==> config.mk <==
export PLATFORM = ihp-sg13g2
export DESIGN_NAME = wb_timer_flat
export DESIGN_NICKNAME = d
export VERILOG_FILES = /design/src/rtl/wb_timer_pkg.sv /design/src/rtl/wb_timer_if.sv /design/src/rtl/wb_prescaler.sv /design/src/rtl/wb_timer.sv /design/src/flat_wrapper.sv
export SDC_FILE = /design/constraint.sdc
export NUM_CORES = 1
export LEC_CHECK = 0
export ABC_CLOCK_PERIOD_IN_PS = 1900
export CAP_MARGIN = 10
export CELL_PAD_IN_SITES_DETAIL_PLACEMENT = 0
export CELL_PAD_IN_SITES_GLOBAL_PLACEMENT = 1
export CORE_MARGIN = 17
export CORE_UTILIZATION = 46
export DETAILED_ROUTE_END_ITERATION = 8
export DONT_BUFFER_PORTS = 1
export PLACE_DENSITY = 0.77
export SETUP_SLACK_MARGIN = 0.05
export SYNTH_ARGS = -nofsm -noshare
export SYNTH_HDL_FRONTEND = slang
export SYNTH_HIERARCHICAL = 1
export SYNTH_SLANG_ARGS = --single-unit
==> constraint.sdc <==
create_clock -name clk -period 1.9 [get_ports clk]
set_input_delay 0.38 -clock clk [delete_from_list [all_inputs] [get_ports clk]]
set_output_delay 0.38 -clock clk [all_outputs]
set_load 0.02 [all_outputs]
==> src/rtl/wb_timer_pkg.sv <==
`timescale 1ns/1ps
`default_nettype none
// ----------------------------------------------------------------------------
// wb_timer_pkg: register indices, CTRL bit positions and bus FSM state type
// Revision 1.0
// ----------------------------------------------------------------------------
package wb_timer_pkg;

  localparam logic [2:0] R_CTRL = 3'd0;
  localparam logic [2:0] R_PRE  = 3'd1;
  localparam logic [2:0] R_CMP  = 3'd2;
  localparam logic [2:0] R_CNT  = 3'd3;
  localparam logic [2:0] R_STAT = 3'd4;
  localparam logic [2:0] R_ID   = 3'd5;

  localparam int EN   = 0;
  localparam int AUTO = 1;
  localparam int IE   = 2;

  localparam logic [31:0] ID_DEFAULT = 32'h544D_5231;

  typedef enum logic [0:0] {
    ST_IDLE = 1'b0,
    ST_ACK  = 1'b1
  } bus_state_e;

  function automatic logic [31:0] zext16(input logic [15:0] v);
    return {16'd0, v};
  endfunction

endpackage
`default_nettype wire

==> src/rtl/wb_timer_if.sv <==
`timescale 1ns/1ps
`default_nettype none
// ----------------------------------------------------------------------------
// wb_timer_if: Wishbone classic single-word bus between master and wb_timer
// Revision 1.0
// ----------------------------------------------------------------------------
interface wb_timer_if;

  logic [14:0] adr_i;
  logic [31:0] dat_i;
  logic [31:0] dat_o;
  logic        we_i;
  logic        stb_i;
  logic        ack_o;

  modport master (
    output adr_i,
    output dat_i,
    output we_i,
    output stb_i,
    input  dat_o,
    input  ack_o
  );

  modport slave (
    input  adr_i,
    input  dat_i,
    input  we_i,
    input  stb_i,
    output dat_o,
    output ack_o
  );

endinterface
`default_nettype wire

==> src/rtl/wb_prescaler.sv <==
`timescale 1ns/1ps
`default_nettype none
// ----------------------------------------------------------------------------
// wb_prescaler: 16-bit down-counter, pulses tick on the cycle it reads zero
// Revision 1.0
// ----------------------------------------------------------------------------
module wb_prescaler (
  input  wire        clk,
  input  wire        p_reset_n,
  input  wire        en,
  input  wire        load,
  input  wire [15:0] load_val,
  input  wire [15:0] reload_val,
  output logic       tick
);

  logic [15:0] pcnt_q;
  logic [15:0] pcnt_d;

  // A bus load overrides both the expiry reload and the normal decrement.
  always_comb begin
    tick   = en & (pcnt_q == 16'd0);
    pcnt_d = pcnt_q;
    if (load) begin
      pcnt_d = load_val;
    end else if (tick) begin
      pcnt_d = reload_val;
    end else if (en) begin
      pcnt_d = pcnt_q - 16'd1;
    end
  end

  always_ff @(posedge clk or negedge p_reset_n) begin
    if (!p_reset_n) begin
      pcnt_q <= 16'd0;
    end else begin
      pcnt_q <= pcnt_d;
    end
  end

endmodule
`default_nettype wire

==> src/rtl/wb_timer.sv <==
`timescale 1ns/1ps
`default_nettype none
// ----------------------------------------------------------------------------
// wb_timer: Wishbone classic responder for a 32-bit prescaled timer/compare
// Revision 1.0
// ----------------------------------------------------------------------------
module wb_timer
  import wb_timer_pkg::*;
#(
  parameter logic [11:0] BASE = 12'd0,
  parameter logic [31:0] ID   = ID_DEFAULT
) (
  input  wire        clk,
  input  wire        p_reset_n,
  wb_timer_if.slave  bus,
  output logic       irq,
  output logic       tick
);

  bus_state_e  state_q;
  logic        ack_q;
  logic [31:0] dat_o_q;

  logic [2:0]  ctrl_q,  ctrl_d;
  logic [15:0] pre_q,   pre_d;
  logic [31:0] cmp_q,   cmp_d;
  logic [31:0] count_q, count_d;
  logic        match_q, match_d;
  logic        irq_q,   irq_d;

  logic [2:0]  idx;
  logic        sel;
  logic        accept;
  logic        wr;
  logic        rd;
  logic        wr_ctrl;
  logic        wr_pre;
  logic        wr_cmp;
  logic        wr_cnt;
  logic        wr_stat;
  logic [31:0] rdata;
  logic [31:0] count_inc;
  logic        hit;

  always_comb begin
    idx     = bus.adr_i[2:0];
    sel     = (bus.adr_i[14:3] == BASE);
    accept  = bus.stb_i & ~ack_q & sel;
    wr      = accept & bus.we_i;
    rd      = accept & ~bus.we_i;
    wr_ctrl = wr & (idx == R_CTRL);
    wr_pre  = wr & (idx == R_PRE);
    wr_cmp  = wr & (idx == R_CMP);
    wr_cnt  = wr & (idx == R_CNT);
    wr_stat = wr & (idx == R_STAT);
  end

  always_comb begin
    rdata = 32'd0;
    case (idx)
      R_CTRL:  rdata = {29'd0, ctrl_q};
      R_PRE:   rdata = zext16(pre_q);
      R_CMP:   rdata = cmp_q;
      R_CNT:   rdata = count_q;
      R_STAT:  rdata = {31'd0, match_q};
      R_ID:    rdata = ID;
      default: rdata = 32'd0;
    endcase
  end

  wb_prescaler u_prescaler (
    .clk        (clk),
    .p_reset_n  (p_reset_n),
    .en         (ctrl_q[EN]),
    .load       (wr_pre),
    .load_val   (bus.dat_i[15:0]),
    .reload_val (pre_q),
    .tick       (tick)
  );

  // A COUNT write suppresses both the increment and the compare; a new match
  // outranks a simultaneous STATUS clear.
  always_comb begin
    ctrl_d    = wr_ctrl ? bus.dat_i[2:0]  : ctrl_q;
    pre_d     = wr_pre  ? bus.dat_i[15:0] : pre_q;
    cmp_d     = wr_cmp  ? bus.dat_i       : cmp_q;
    count_inc = count_q + 32'd1;
    hit       = tick & ~wr_cnt & (count_inc == cmp_q);
    count_d   = count_q;
    if (wr_cnt) begin
      count_d = bus.dat_i;
    end else if (tick) begin
      count_d = (hit & ctrl_q[AUTO]) ? 32'd0 : count_inc;
    end
    match_d = hit | (match_q & ~(wr_stat & bus.dat_i[0]));
    irq_d   = match_q & ctrl_q[IE];
  end

  always_ff @(posedge clk or negedge p_reset_n) begin
    if (!p_reset_n) begin
      ctrl_q  <= 3'd0;
      pre_q   <= 16'd0;
      cmp_q   <= 32'd0;
      count_q <= 32'd0;
      match_q <= 1'b0;
      irq_q   <= 1'b0;
    end else begin
      ctrl_q  <= ctrl_d;
      pre_q   <= pre_d;
      cmp_q   <= cmp_d;
      count_q <= count_d;
      match_q <= match_d;
      irq_q   <= irq_d;
    end
  end

  // Read data is captured at the accept edge so it reflects pre-write state.
  always_ff @(posedge clk or negedge p_reset_n) begin
    if (!p_reset_n) begin
      state_q <= ST_IDLE;
      ack_q   <= 1'b0;
      dat_o_q <= 32'd0;
    end else begin
      case (state_q)
        ST_IDLE: begin
          if (accept) begin
            state_q <= ST_ACK;
            ack_q   <= 1'b1;
            if (rd) begin
              dat_o_q <= rdata;
            end
          end
        end
        ST_ACK: begin
          state_q <= ST_IDLE;
          ack_q   <= 1'b0;
        end
        default: begin
          state_q <= ST_IDLE;
          ack_q   <= 1'b0;
        end
      endcase
    end
  end

  assign bus.ack_o = ack_q;
  assign bus.dat_o = dat_o_q;
  assign irq       = irq_q;

endmodule
`default_nettype wire

==> src/flat_wrapper.sv <==
// flat-port wrapper written by rule: the top's interface ports become plain ports
module wb_timer_flat import wb_timer_pkg::*;
#(
  parameter logic [11:0] BASE = 12'd0,
  parameter logic [31:0] ID   = ID_DEFAULT
)
  (clk, p_reset_n, irq, tick, bus_adr_i, bus_dat_i, bus_we_i, bus_stb_i, bus_dat_o, bus_ack_o);
  wb_timer_if bus_i ();
  input  wire clk;
  input  wire p_reset_n;
  output logic irq;
  output logic tick;
  input wire logic [$bits(bus_i.adr_i)-1:0] bus_adr_i;
  input wire logic [$bits(bus_i.dat_i)-1:0] bus_dat_i;
  input wire logic [$bits(bus_i.we_i)-1:0] bus_we_i;
  input wire logic [$bits(bus_i.stb_i)-1:0] bus_stb_i;
  output wire logic [$bits(bus_i.dat_o)-1:0] bus_dat_o;
  output wire logic [$bits(bus_i.ack_o)-1:0] bus_ack_o;
  assign bus_i.adr_i = bus_adr_i;
  assign bus_i.dat_i = bus_dat_i;
  assign bus_i.we_i = bus_we_i;
  assign bus_i.stb_i = bus_stb_i;
  assign bus_dat_o = bus_i.dat_o;
  assign bus_ack_o = bus_i.ack_o;
  wb_timer #(.BASE(BASE), .ID(ID)) u_core (.clk(clk), .p_reset_n(p_reset_n), .bus(bus_i), .irq(irq), .tick(tick));
endmodule
Yosys cells after proc, flatten, opt, wreduce, memory -nomap -nowiden
Index checks and enable logic that the tools add are counted.
{"block": "totals", "reg_bits": 135, "inputBits": 51, "out_inout_bits": 35, "elab_cells": 58}
{"block": "classes", "n_addsub": 2, "eq_ne": 7, "muxes": 11, "bitwise_logic": 22, "reduce_logical": 6}
{"cell": "$pmux W32 S6", "count": 1}
{"cell": "$mux W32", "count": 3}
{"cell": "$mux W16", "count": 3}
{"cell": "$add A32 B1 Y32 const B", "count": 1}
{"cell": "$eq A32 B32 Y1", "count": 1}
{"cell": "$and A1 B1 Y1", "count": 16}
{"cell": "$logic_not A16 Y1", "count": 1}
{"cell": "$sub A16 B1 Y16 const B", "count": 1}
{"cell": "$logic_not A12 Y1", "count": 1}
{"cell": "$eq A3 B2 Y1 const B", "count": 2}
{"cell": "$eq A3 B3 Y1 const B", "count": 2}
{"cell": "$not A1 Y1", "count": 5}
{"cell": "$pmux W1 S2", "count": 2}
{"cell": "$eq A3 B1 Y1 const B", "count": 1}
{"cell": "$logic_not A3 Y1", "count": 1}
{"cell": "$reduce_and A3 Y1", "count": 1}
{"cell": "$reduce_bool A3 Y1", "count": 1}
{"cell": "$mux W1", "count": 2}
{"cell": "$ne A2 B1 Y1 const B", "count": 1}
{"cell": "$reduce_bool A2 Y1", "count": 1}
{"cell": "$or A1 B1 Y1", "count": 1}

Longest topological paths before layout
Gate-level depths: netlist (run 1).
{"block": "logic_depth", "word_depth": 12, "mapped_depth": 15, "mapped_depth_nobuf": 11}

Hierarchy
The synthesis (run 1) kept the hierarchy.
{"module": "wb_timer", "n_inst": 1, "cells_each": 877, "area_each_um2": 13473.5, "seq_area_each_um2": 5829.7}
{"module": "wb_prescaler", "n_inst": 1, "cells_each": 152, "area_each_um2": 2021.1, "seq_area_each_um2": 783.8}

Worst setup path before layout (run 1)
No wires, ideal clock.
{"block": "synth_path", "path_kind": "reg-to-reg", "from": "register u_core.count_q[13]", "to": "register u_core.count_q[17]", "setup_time_ps": 128, "arrival_time_ps": 1888, "required_time_ps": 1772, "path_slack_ps": -117, "stages_incl_launch_ff": 14, "cell_sequence": "dfrbpq_1 > buf_16 > nand4_1 > nor4_2 > and4_1 > buf_1 > mux2_1 > nor4_2 > and4_1 > and2_2 > buf_8 > buf_16 > a21o_1 > a22oi_1"}
{"block": "synth_via", "elab_chain_cells": 7}
{"element": "start, declared", "line_no": "wb_timer.sv:27", "source": "logic [31:0] count_q, count_d;"}
{"element": "start signal, assigned", "line_no": "wb_timer.sv:111", "source": "count_q <= count_d;"}
{"element": "$add A32 B1 Y32 *", "line_no": "wb_timer.sv:87", "source": "count_inc = count_q + 32'd1;"}
{"element": "$eq A32 B32 Y1", "line_no": "wb_timer.sv:88", "source": "hit = tick & ~wr_cnt & (count_inc == cmp_q);"}
{"element": "$and A1 B1 Y1", "line_no": "wb_timer.sv:88"}
{"element": "$and A1 B1 Y1", "line_no": "wb_timer.sv:93", "source": "count_d = (hit & ctrl_q[AUTO]) ? 32'd0 : count_inc;"}
{"element": "$mux W32 *", "line_no": "wb_timer.sv:93"}
{"element": "$mux W32 *", "line_no": "wb_timer.sv:92", "source": "end else if (tick) begin"}
{"element": "$mux W32 *", "line_no": "wb_timer.sv:90", "source": "if (wr_cnt) begin"}
Every way passes the cells marked *; elsewhere a longest branch is shown, timed or not. The select of a mux whose other input is x is not followed.
A chain may end at the register's enable or synchronous reset.

Final worst setup path (run 1)
{"block": "layout_path", "from": "register u_core.count_q[15]", "to": "register u_core.count_q[1]"}
{"block": "layout_via", "elab_chain_cells": 7}
{"element": "$add A32 B1 Y32", "line_no": "wb_timer.sv:87"}
{"element": "$eq A32 B32 Y1", "line_no": "wb_timer.sv:88"}
{"element": "$and A1 B1 Y1", "line_no": "wb_timer.sv:88"}
{"element": "$and A1 B1 Y1", "line_no": "wb_timer.sv:93"}
{"element": "$mux W32", "line_no": "wb_timer.sv:93"}
{"element": "$mux W32", "line_no": "wb_timer.sv:92"}
{"element": "$mux W32", "line_no": "wb_timer.sv:90"}
Every way passes these cells. The select of a mux whose other input is x is not followed.

==> metrics.md, run 1 <==
| Metric | Value |
|---|---|
| Avg WL per Cell | 30.1 um |
| Multiplexer area fraction after synthesis | 3.55% |
| RSZ-0062 raised after global routing | true |
| Synth Flop Type | dfrbpq_1 |
| Antenna Cells | 0 |
| Global-route wire length before repair | 52.9 mm |
| Worst path required time | 2.14 ns |
| Top layer in use | Metal4 |
| Initial drt markers | 428 |
| Num CTS Buffers | 49 |
| Max-slew violation total from the final report | 0 |
| Post-Synthesis Cells | 1029 |
| Clock-pin slew on the worst setup and hold paths | 0.03 ns |
| Switching power | 1130 uW |
| GR Util All Layers | 9.66% |
| CP max FO | 4 |
| Sequential fraction of the synthesis area | 42.7% |
| Initial DRT Pass Iterations | 4 |
| DP HPWL | 26.1 mm |
| Area grow syn2layout | 12.2% |
| Placed insts | 1078 |
| IO Port Bufs | 0 |
| # clock sinks | 135 |
| Max VDD drop | 0.00916 V |
| Leakage | 1.09 uW |
| Final wirelength | 34.5 mm |
| Post-DP Area | 15700 um2 |
| Largest family of logic cells by synthesized area | simple AND/OR/NAND/NOR gates |
| Largest net degree at the start of global routing | 136 |
| Worst setup SP type | register |
| Post-Syn Area | 15500 um2 |
| Initial Util | 46.7% |
| Tcrit/Tclk final | 102% |
| Clk pwr share | 48.5% |
| Worst-Skew Late Latency | 0.37 ns |
| Synth warn | 5 |
| Die Ht | 218 um |
| Synth cell types | 41 |
| Register-to-register setup slack | -0.03 ns |
| Crit-path most repeated cell | nor4_2 |
| CTS tree | done |
| Tap Count | 0 |
| Area of the die | 47300 um2 |
| Critical Path AT | 2.17 ns |
| Sw Ratio | 15.3% |
| Bufs on Longest Clock Path | 3 |
| Final Non-Filler Cells | 1146 |
| Worst rel slew slack | 83.0% |
| Final Critical Period | 1.93 ns |
| Share of layout cells above drive strength 1 | 10.2% |
| Compound-cell area share of the yosys netlist | 19.1% |
| Finished Cell Area | 17400 um2 |
| Initial antenna violation count | 0 |
| Fraction of the mapped netlist area in simple logic gates | 22.3% |
| Routed Antenna Nets | 0 |
| Worst-Margin Slew | 0.425 ns |
| CTS H-tree lvls | 5 |
| Setup TNS | -0.0697 ns |
| Final Hold Vio Count | 0 |
| IO Pins | 86 |
| Layout net count | 1192 |
| Synth top area cells | dfrbpq_1 (43%), o21ai_1 (6.9%), nand2_1 (4.9%) |
| Final setup skew | 0.00671 ns |
| GPL Wtd Cong | 0.485 |
| Total gr overflow | 0 |
| Fmax | 518 MHz |
| Via count | 7656 |
| Synth Register Bits | 135 |
| Layout Utilization | 52.4% |
| Crit-path cells | nand4_1, nor4_2, buf_1, nand3_1, nor4_2, nor3_1, nor4_2, nand2_2, buf_4, a221oi_1, a22oi_1 |
| Die X | 218 um |
| Setup CP Type | reg -> reg |
| Metal2 WL | 17.1 mm |
| Max-fanout violation count | 1 |
| Net count after synthesis | 1080 |
| Syn avg cell area | 15.1 um2 |
| Vias in the first global route | 7810 |
| Failing checks | fanout limit, setup timing |
| WL Metal3 | 16.6 mm |
| Post-synth top area share | 42.7% |
| Logic pwr share | 1.2% |
| Max_cap viols | 0 |
| Critical Path Max Stage Delay | 0.25 ns |
| P_int | 6250 uW |
| Hold Crit Class | in -> async |
| Outcome | finished with violations |
| Vias per cell | 6.68 |
| Metal4 WL | 760 um |
| Row cnt | 48 |
| Slowest CP cell | nor4_2 |
| Largest area contributor in the netlist | dfrbpq_1 |
| Clock root buffer | buf_8 |
| Worst Setup End Kind | register |
| Power per Cell Area | 424 nW/um2 |
| Register share of total power | 50.3% |
| Post-synthesis xor/xnor area fraction | 3.00% |
| Core ar. | 33200 um2 |
| Post-route DRC | 0 |
| PnR worst setup slack | -0.0301 ns |
| Minimum hold slack | 0.118 ns |
| Final setup viols | 10 |
-- cells by family (layout without fill, tap and decap cells) --
family / Yosys count / count (layout)
mux: 28 / 28
xor+xnor: 32 / 32
flops: 135 / 135
compound gates: 294 / 294
simple gates: 371 / 371
buf+inv: 169 / 286
-- final cells by class --
cell class | instances | area, um2
Inverter | 68 | 374
Fill cell | 1900 | 15800
Multi-Input combinational cell | 725 | 7440
Clock inverter | 7 | 38.1
Timing Repair Buffer | 162 | 1410
Sequential cell | 135 | 6620
Clock buffer | 49 | 1500
-- cells in the mapped netlist (2+ instances only) --
library cell  count
nor2_1           39
nand4_1          16
buf_16            4
or2_1            10
o21ai_1         118
nand2b_1         15
dfrbpq_1        135
buf_2            11
nor4_1           13
buf_4            10
nand2_1         105
nor3_1           54
nor4_2            6
and3_1            5
and2_1           13
mux4_1            2
or3_1             5
mux2_1           25
and2_2            2
xnor2_1          19
buf_8             6
a21o_1           44
xor2_1           13
nand3b_1         12
nor2b_1          23
and3_2            3
and4_1            9
a21oi_1          68
or4_1             6
nand3_1          28
or4_2             2
a221oi_1          6
buf_1            69
nor3_2            3
a22oi_1          58
inv_1            67
-- metal layers --
metal   vias up  GRT usage, %
Metal1     3927             -
Metal2     3598          22.4
Metal3      131          16.6
Metal4        0         0.306
Metal5        -             0
-- placed cells by master, fill, tap and decap left out, types with 7 or more instances in the layout --
cell type / n
a21oi_1: 68
or2_1: 10
xnor2_1: 19
nor2_1: 39
xor2_1: 13
nand3b_1: 12
buf_1: 123
mux2_1: 25
dfrbpq_1: 131
nor4_1: 13
a21o_1: 44
nand4_1: 16
and4_1: 7
inv_1: 73
buf_2: 22
o21ai_1: 118
buf_4: 9
and2_1: 13
nand3_1: 28
nor2b_1: 22
nor3_1: 54
buf_8: 41
a22oi_1: 58
nand2_1: 104
nand2b_1: 15
buf_16: 16
-- stage by stage --
step	power [uW]	setup slack, ns
after floorplan	3820	-0.0328
after global placement	3830	-0.0172
after detailed placement	3830	-0.0538
after CTS	7400	-0.0131
after global routing	7560	-0.182
final	7380	-0.0301
-- flip-flops by register name, indices dropped and copies added (netlist names) --
signal	cells
u_core/bus.ack_o	1
u_core/match_q	1
u_core/cmp_q	32
u_core/state_q	1
u_core/u_prescaler/pcnt_q	16
u_core/pre_q	16
u_core/count_q	32
u_core/irq	1
u_core/bus.dat_o	32
u_core/ctrl_q	3
-- power by group through the flow --
stage	logic [uW]	registers [uW]	clock network, uW
floorplan	73.2	3740	0
global placement	91.1	3740	0
detailed placement	91.2	3740	0
CTS	91.9	3710	3600
global route	101	3710	3750
finish	90.0	3710	3580
-- critical path: cells and delay by family, from the launching register on --
family                 cells  cell delay [ns]
flip-flops                 1             0.19
buffers and inverters      2             0.24
AND/OR/NAND/NOR            7             1.13
AO/OA/AOI/OAI              2             0.23
-- final timing paths --
check                              startpoint                      endpoint  cells after the start
min                                 p_reset_n          u_core/bus.dat_o[22]                      0
min in group clk                 bus_dat_i[0]  u_core/u_prescaler/pcnt_q[0]                      2
max in group asynchronous           p_reset_n            u_core/count_q[10]                      0
max                        u_core/count_q[15]             u_core/count_q[1]                     11
min reg2reg                    u_core/state_q              u_core/bus.ack_o                      1
max reg2reg                u_core/count_q[15]             u_core/count_q[1]                     11
-- timing repair --
item / in CTS / in global routing
endpoints found under the setup margin: 34 / 56
hold buffers: 0 / 0
gates resized for setup: 9 / 7
setup buffers: 5 / 7
pin swaps: 10 / 16
No activity file was read; power rests on OpenSTA's default activity.
==> run 2, diff against run 1 <==
--- a/config.mk
+++ b/config.mk
@@ -5,15 +5,15 @@
 export SDC_FILE = /design/constraint.sdc
 export NUM_CORES = 1
 export LEC_CHECK = 0
-export ABC_CLOCK_PERIOD_IN_PS = 1900
+export ABC_CLOCK_PERIOD_IN_PS = 1800
 export CAP_MARGIN = 10
 export CELL_PAD_IN_SITES_DETAIL_PLACEMENT = 0
 export CELL_PAD_IN_SITES_GLOBAL_PLACEMENT = 1
 export CORE_MARGIN = 17
-export CORE_UTILIZATION = 46
+export CORE_UTILIZATION = 50
 export DETAILED_ROUTE_END_ITERATION = 8
 export DONT_BUFFER_PORTS = 1
-export PLACE_DENSITY = 0.77
+export PLACE_DENSITY = 0.8
 export SETUP_SLACK_MARGIN = 0.05
 export SYNTH_ARGS = -nofsm -noshare
 export SYNTH_HDL_FRONTEND = slang
==> constraint.sdc (replaced) <==
create_clock -name clk -period 1.8 [get_ports clk]
set_input_delay 0.36 -clock clk [delete_from_list [all_inputs] [get_ports clk]]
set_output_delay 0.36 -clock clk [all_outputs]
set_load 0.02 [all_outputs]
==> run 2 against run 1 <==
The run still ends with fanout limit, setup timing unresolved. Clock power rose by 5%. Clock skew rose by 0.0016 ns. Die area fell by 6.8%. Non-clock buffer count rose by 45. Critical path depth rose by 3. Cell count rose by 3.9%. Design area rose by 2.1%. Worst setup slack got worse by 0.15 ns. Combinational power rose by 9.1%. Critical endpoint is now u_core/count_q[5]. Fmax fell by 2.6%. Routed wire length fell by 0.42%. Clock-buffer cell count did not move.
==> metrics.md, run 2 (synthesis gave the netlist of run 1 again) <==
| Metric | Value |
|---|---|
| Metal4 GRT Util | 0.0200% (-0.29 points) |
| Cell depth of the worst flop-to-flop path | 14 (+3) |
| Worst Setup End Kind | register |
| Worst path required time | 2.04 ns (-0.10 ns) |
| Power per Cell Area | 439 nW/um2 (+3.3%) |
| Commonest non-fill, non-tap cell in the layout | buf_1 |
| Final Critical Period | 1.98 ns (+0.0513 ns) |
| Worst R2R End | u_core/count_q[5] |
| IO Port Bufs | 0 (unchanged) |
| Register-to-register setup slack | -0.18 ns (-0.15 ns) |
| Final Non-Filler Cells | 1191 (+3.9%) |
| Row cnt | 46 (-4.2%) |
| Crit. Startpoint | u_core/count_q[3] |
| Outcome | finished with violations |
| Vias in the first global route | 7773 (-0.47%) |
| Post-CTS Hold Fix Bufs | 0 (unchanged) |
| Core ar. | 30500 um2 (-7.9%) |
| Leakage | 0.917 uW (-16%) |
| Worst-Margin Slew | 0.460 ns (+0.0352 ns) |
| Initial antenna violation count | 0 (unchanged) |
| Area grow syn2layout | 14.5% |
| Clock root buffer | buf_8 |
| Failing checks | fanout limit, setup timing |
| Tcrit/Tclk final | 110% (+8.5 points) |
| Post-DP Area | 16100 um2 (+2.8%) |
| Crit-path cells | nand4_1, buf_8, nor4_2, buf_2, buf_1, and3_2, xnor2_1, nand4_1, nor4_2, buf_1, and2_2, buf_8, a21o_1, a22oi_1 |
| DP HPWL | 25.9 mm (-0.59%) |
| Clock-pin slew on the worst setup and hold paths | 0.03 ns (about the same) |
| Max VDD drop | 0.0128 V (+40%) |
| Final Hold Vio Count | 0 (unchanged) |
| Final wirelength | 34.3 mm (-0.42%) |
| Slowest CP cell | dfrbpq_1 |
| Fmax | 505 MHz (-2.6%) |
| Critical Path AT | 2.22 ns (+0.05 ns) |
| Last element of the critical path | u_core/count_q[5] |
| GR Util Metal3 | 17.3% (+0.79 points) |
| Final setup skew | 0.00827 ns (+0.00155 ns) |
| Minimum hold slack | 0.109 ns (-0.00930 ns) |
| CP max FO | 7 (+3) |
| Initial DRT Pass Iterations | 4 (unchanged) |
| CTS tree | done |
| Initial drt markers | 381 (-11%) |
| Placed insts | 1127 (+4.5%) |
| R2r startpoint | u_core/count_q[3] |
| Critical Path Max Stage Delay | 0.19 ns (-0.06 ns) |
| Filler instances | 1635 (-14%) |
| Layout net count | 1237 (+3.8%) |
| Metal2 usage | 24.8% (+2.4 points) |
| RSZ-0062 raised after global routing | true |
| Global-route wire length before repair | 53.2 mm (+0.50%) |
| GR peak layer | Metal2 |
| Hold Crit Class | in -> async |
| Bufs on Longest Clock Path | 3 (unchanged) |
| PnR worst setup slack | -0.181 ns (-0.151 ns) |
| Highest-count cells in the layout ignoring fill and taps | buf_1 (152), dfrbpq_1 (132), o21ai_1 (118), nand2_1 (104), inv_1 (73) |
| Num CTS Buffers | 49 (unchanged) |
| Final setup viols | 33 (+23) |
| IO Pins | 86 (unchanged) |
| Max-slew violation total from the final report | 0 (unchanged) |
| Tap Count | 0 (unchanged) |
| Total gr overflow | 0 (unchanged) |
| Area of the die | 44100 um2 (-6.8%) |
| Die X | 210 um (-3.4%) |
| Worst-Skew Late Latency | 0.37 ns (about the same) |
| Die Ht | 210 um (-3.4%) |
| Share of layout cells above drive strength 1 | 11.0% (+0.79 points) |
| Vias per cell | 6.57 (-1.6%) |
| Via count | 7829 (+2.3%) |
| Initial Util | 50.7% (+4.0 points) |
| # clock sinks | 135 (unchanged) |
| Setup CP Type | reg -> reg |
| Worst rel slew slack | 81.6% (-1.4 points) |
| Finished Cell Area | 17700 um2 (+2.1%) |
| Max-fanout violation count | 1 (unchanged) |
| GPL Wtd Cong | 0.485 (about the same) |
| GR Util All Layers | 10.3% (+0.68 points) |
| Avg WL per Cell | 28.8 um (-4.2%) |
| CTS H-tree lvls | 5 (unchanged) |
| Antenna Cells | 0 (unchanged) |
| Largest net degree at the start of global routing | 136 (unchanged) |
| Max_cap viols | 0 (unchanged) |
| Post-route DRC | 0 (unchanged) |
| Routed Antenna Nets | 0 (unchanged) |
| Worst setup SP type | register |
## run 2: cell count changes in the layout (fill, tap and decap cells not counted)
cell      previous run  this run
and3_2               3         4
buf_8               41        40
and4_1               7         9
and3_1               5         4
dfrbpq_1           131       132
dfrbpq_2             4         3
buf_1              123       152
buf_2               22        35
and4_2               2         0
buf_4                9        13
## run 2: power by group
part | internal, uW | switching (uW) | total [uW]
Sequential | 3920 | 0.0477 | 3920
Clock | 2640 | 1120 | 3770
Combinational | 36.1 | 62.0 | 98.2
Total | 6600 | 1190 | 7780
## run 2: worst max-delay path, delay by kind of cell, from the launching register on
kind	cells	cell delay, ns
AOI/OAI and AO/OA	2	0.13
xor gates and xnor gates	1	0.09
DFF	1	0.19
and+or+nand+nor	6	0.91
buffers and inverters	5	0.54
## run 2: area by class of cell
class,instances,area (um2),share of cell area (%)
multi-input cells,725,7440,41.9
repair buffers,207,1770,10.0
flip-flops and latches,135,6620,37.3
clock buffers,49,1500,8.48
inverters,68,374,2.11
clock inverters,7,38.1,0.215
## run 2: stage by stage
step | power (uW) | util, % | TNS, ns | worst slack [ns]
5_1_grt | 7970 | 58.1 | -9.81 | -0.335
3_3_place_gp | 4040 | 52.8 | -1.32 | -0.0671
6_report | 7780 | 58.1 | -5.30 | -0.181
3_5_place_dp | 4050 | 52.8 | -3.47 | -0.147
2_1_floorplan | 4030 | - | -2.90 | -0.133
4_1_cts | 7800 | 57.9 | -4.64 | -0.174
## run 2: layer usage
metal   wire length [um]  vias up  part of all wire, %
Metal5                12        -                0.035
Metal4               862        2                  2.5
Metal3             16300      186                   47
Metal2             17200     3622                   50
Metal1                 -     4019                    -
## run 2: worst min path at each step
stage,start,cells past startpoint,endpoint
after CTS,bus_dat_i[0],2,u_core/u_prescaler/pcnt_q[0]
after global placement,u_core/state_q,1,u_core/bus.ack_o
after detailed placement,u_core/state_q,1,u_core/bus.ack_o
after global routing,bus_dat_i[0],1,u_core/count_q[0]
after floorplan,u_core/state_q,1,u_core/bus.ack_o
final,p_reset_n,0,u_core/cmp_q[17]
## run 2: what timing repair did
action                     4_1_cts  5_1_grt
pin swaps                        2       13
setup buffers                    4        4
setup endpoints to repair       33       36
hold endpoints to repair         0        0
gates resized for setup          2        5
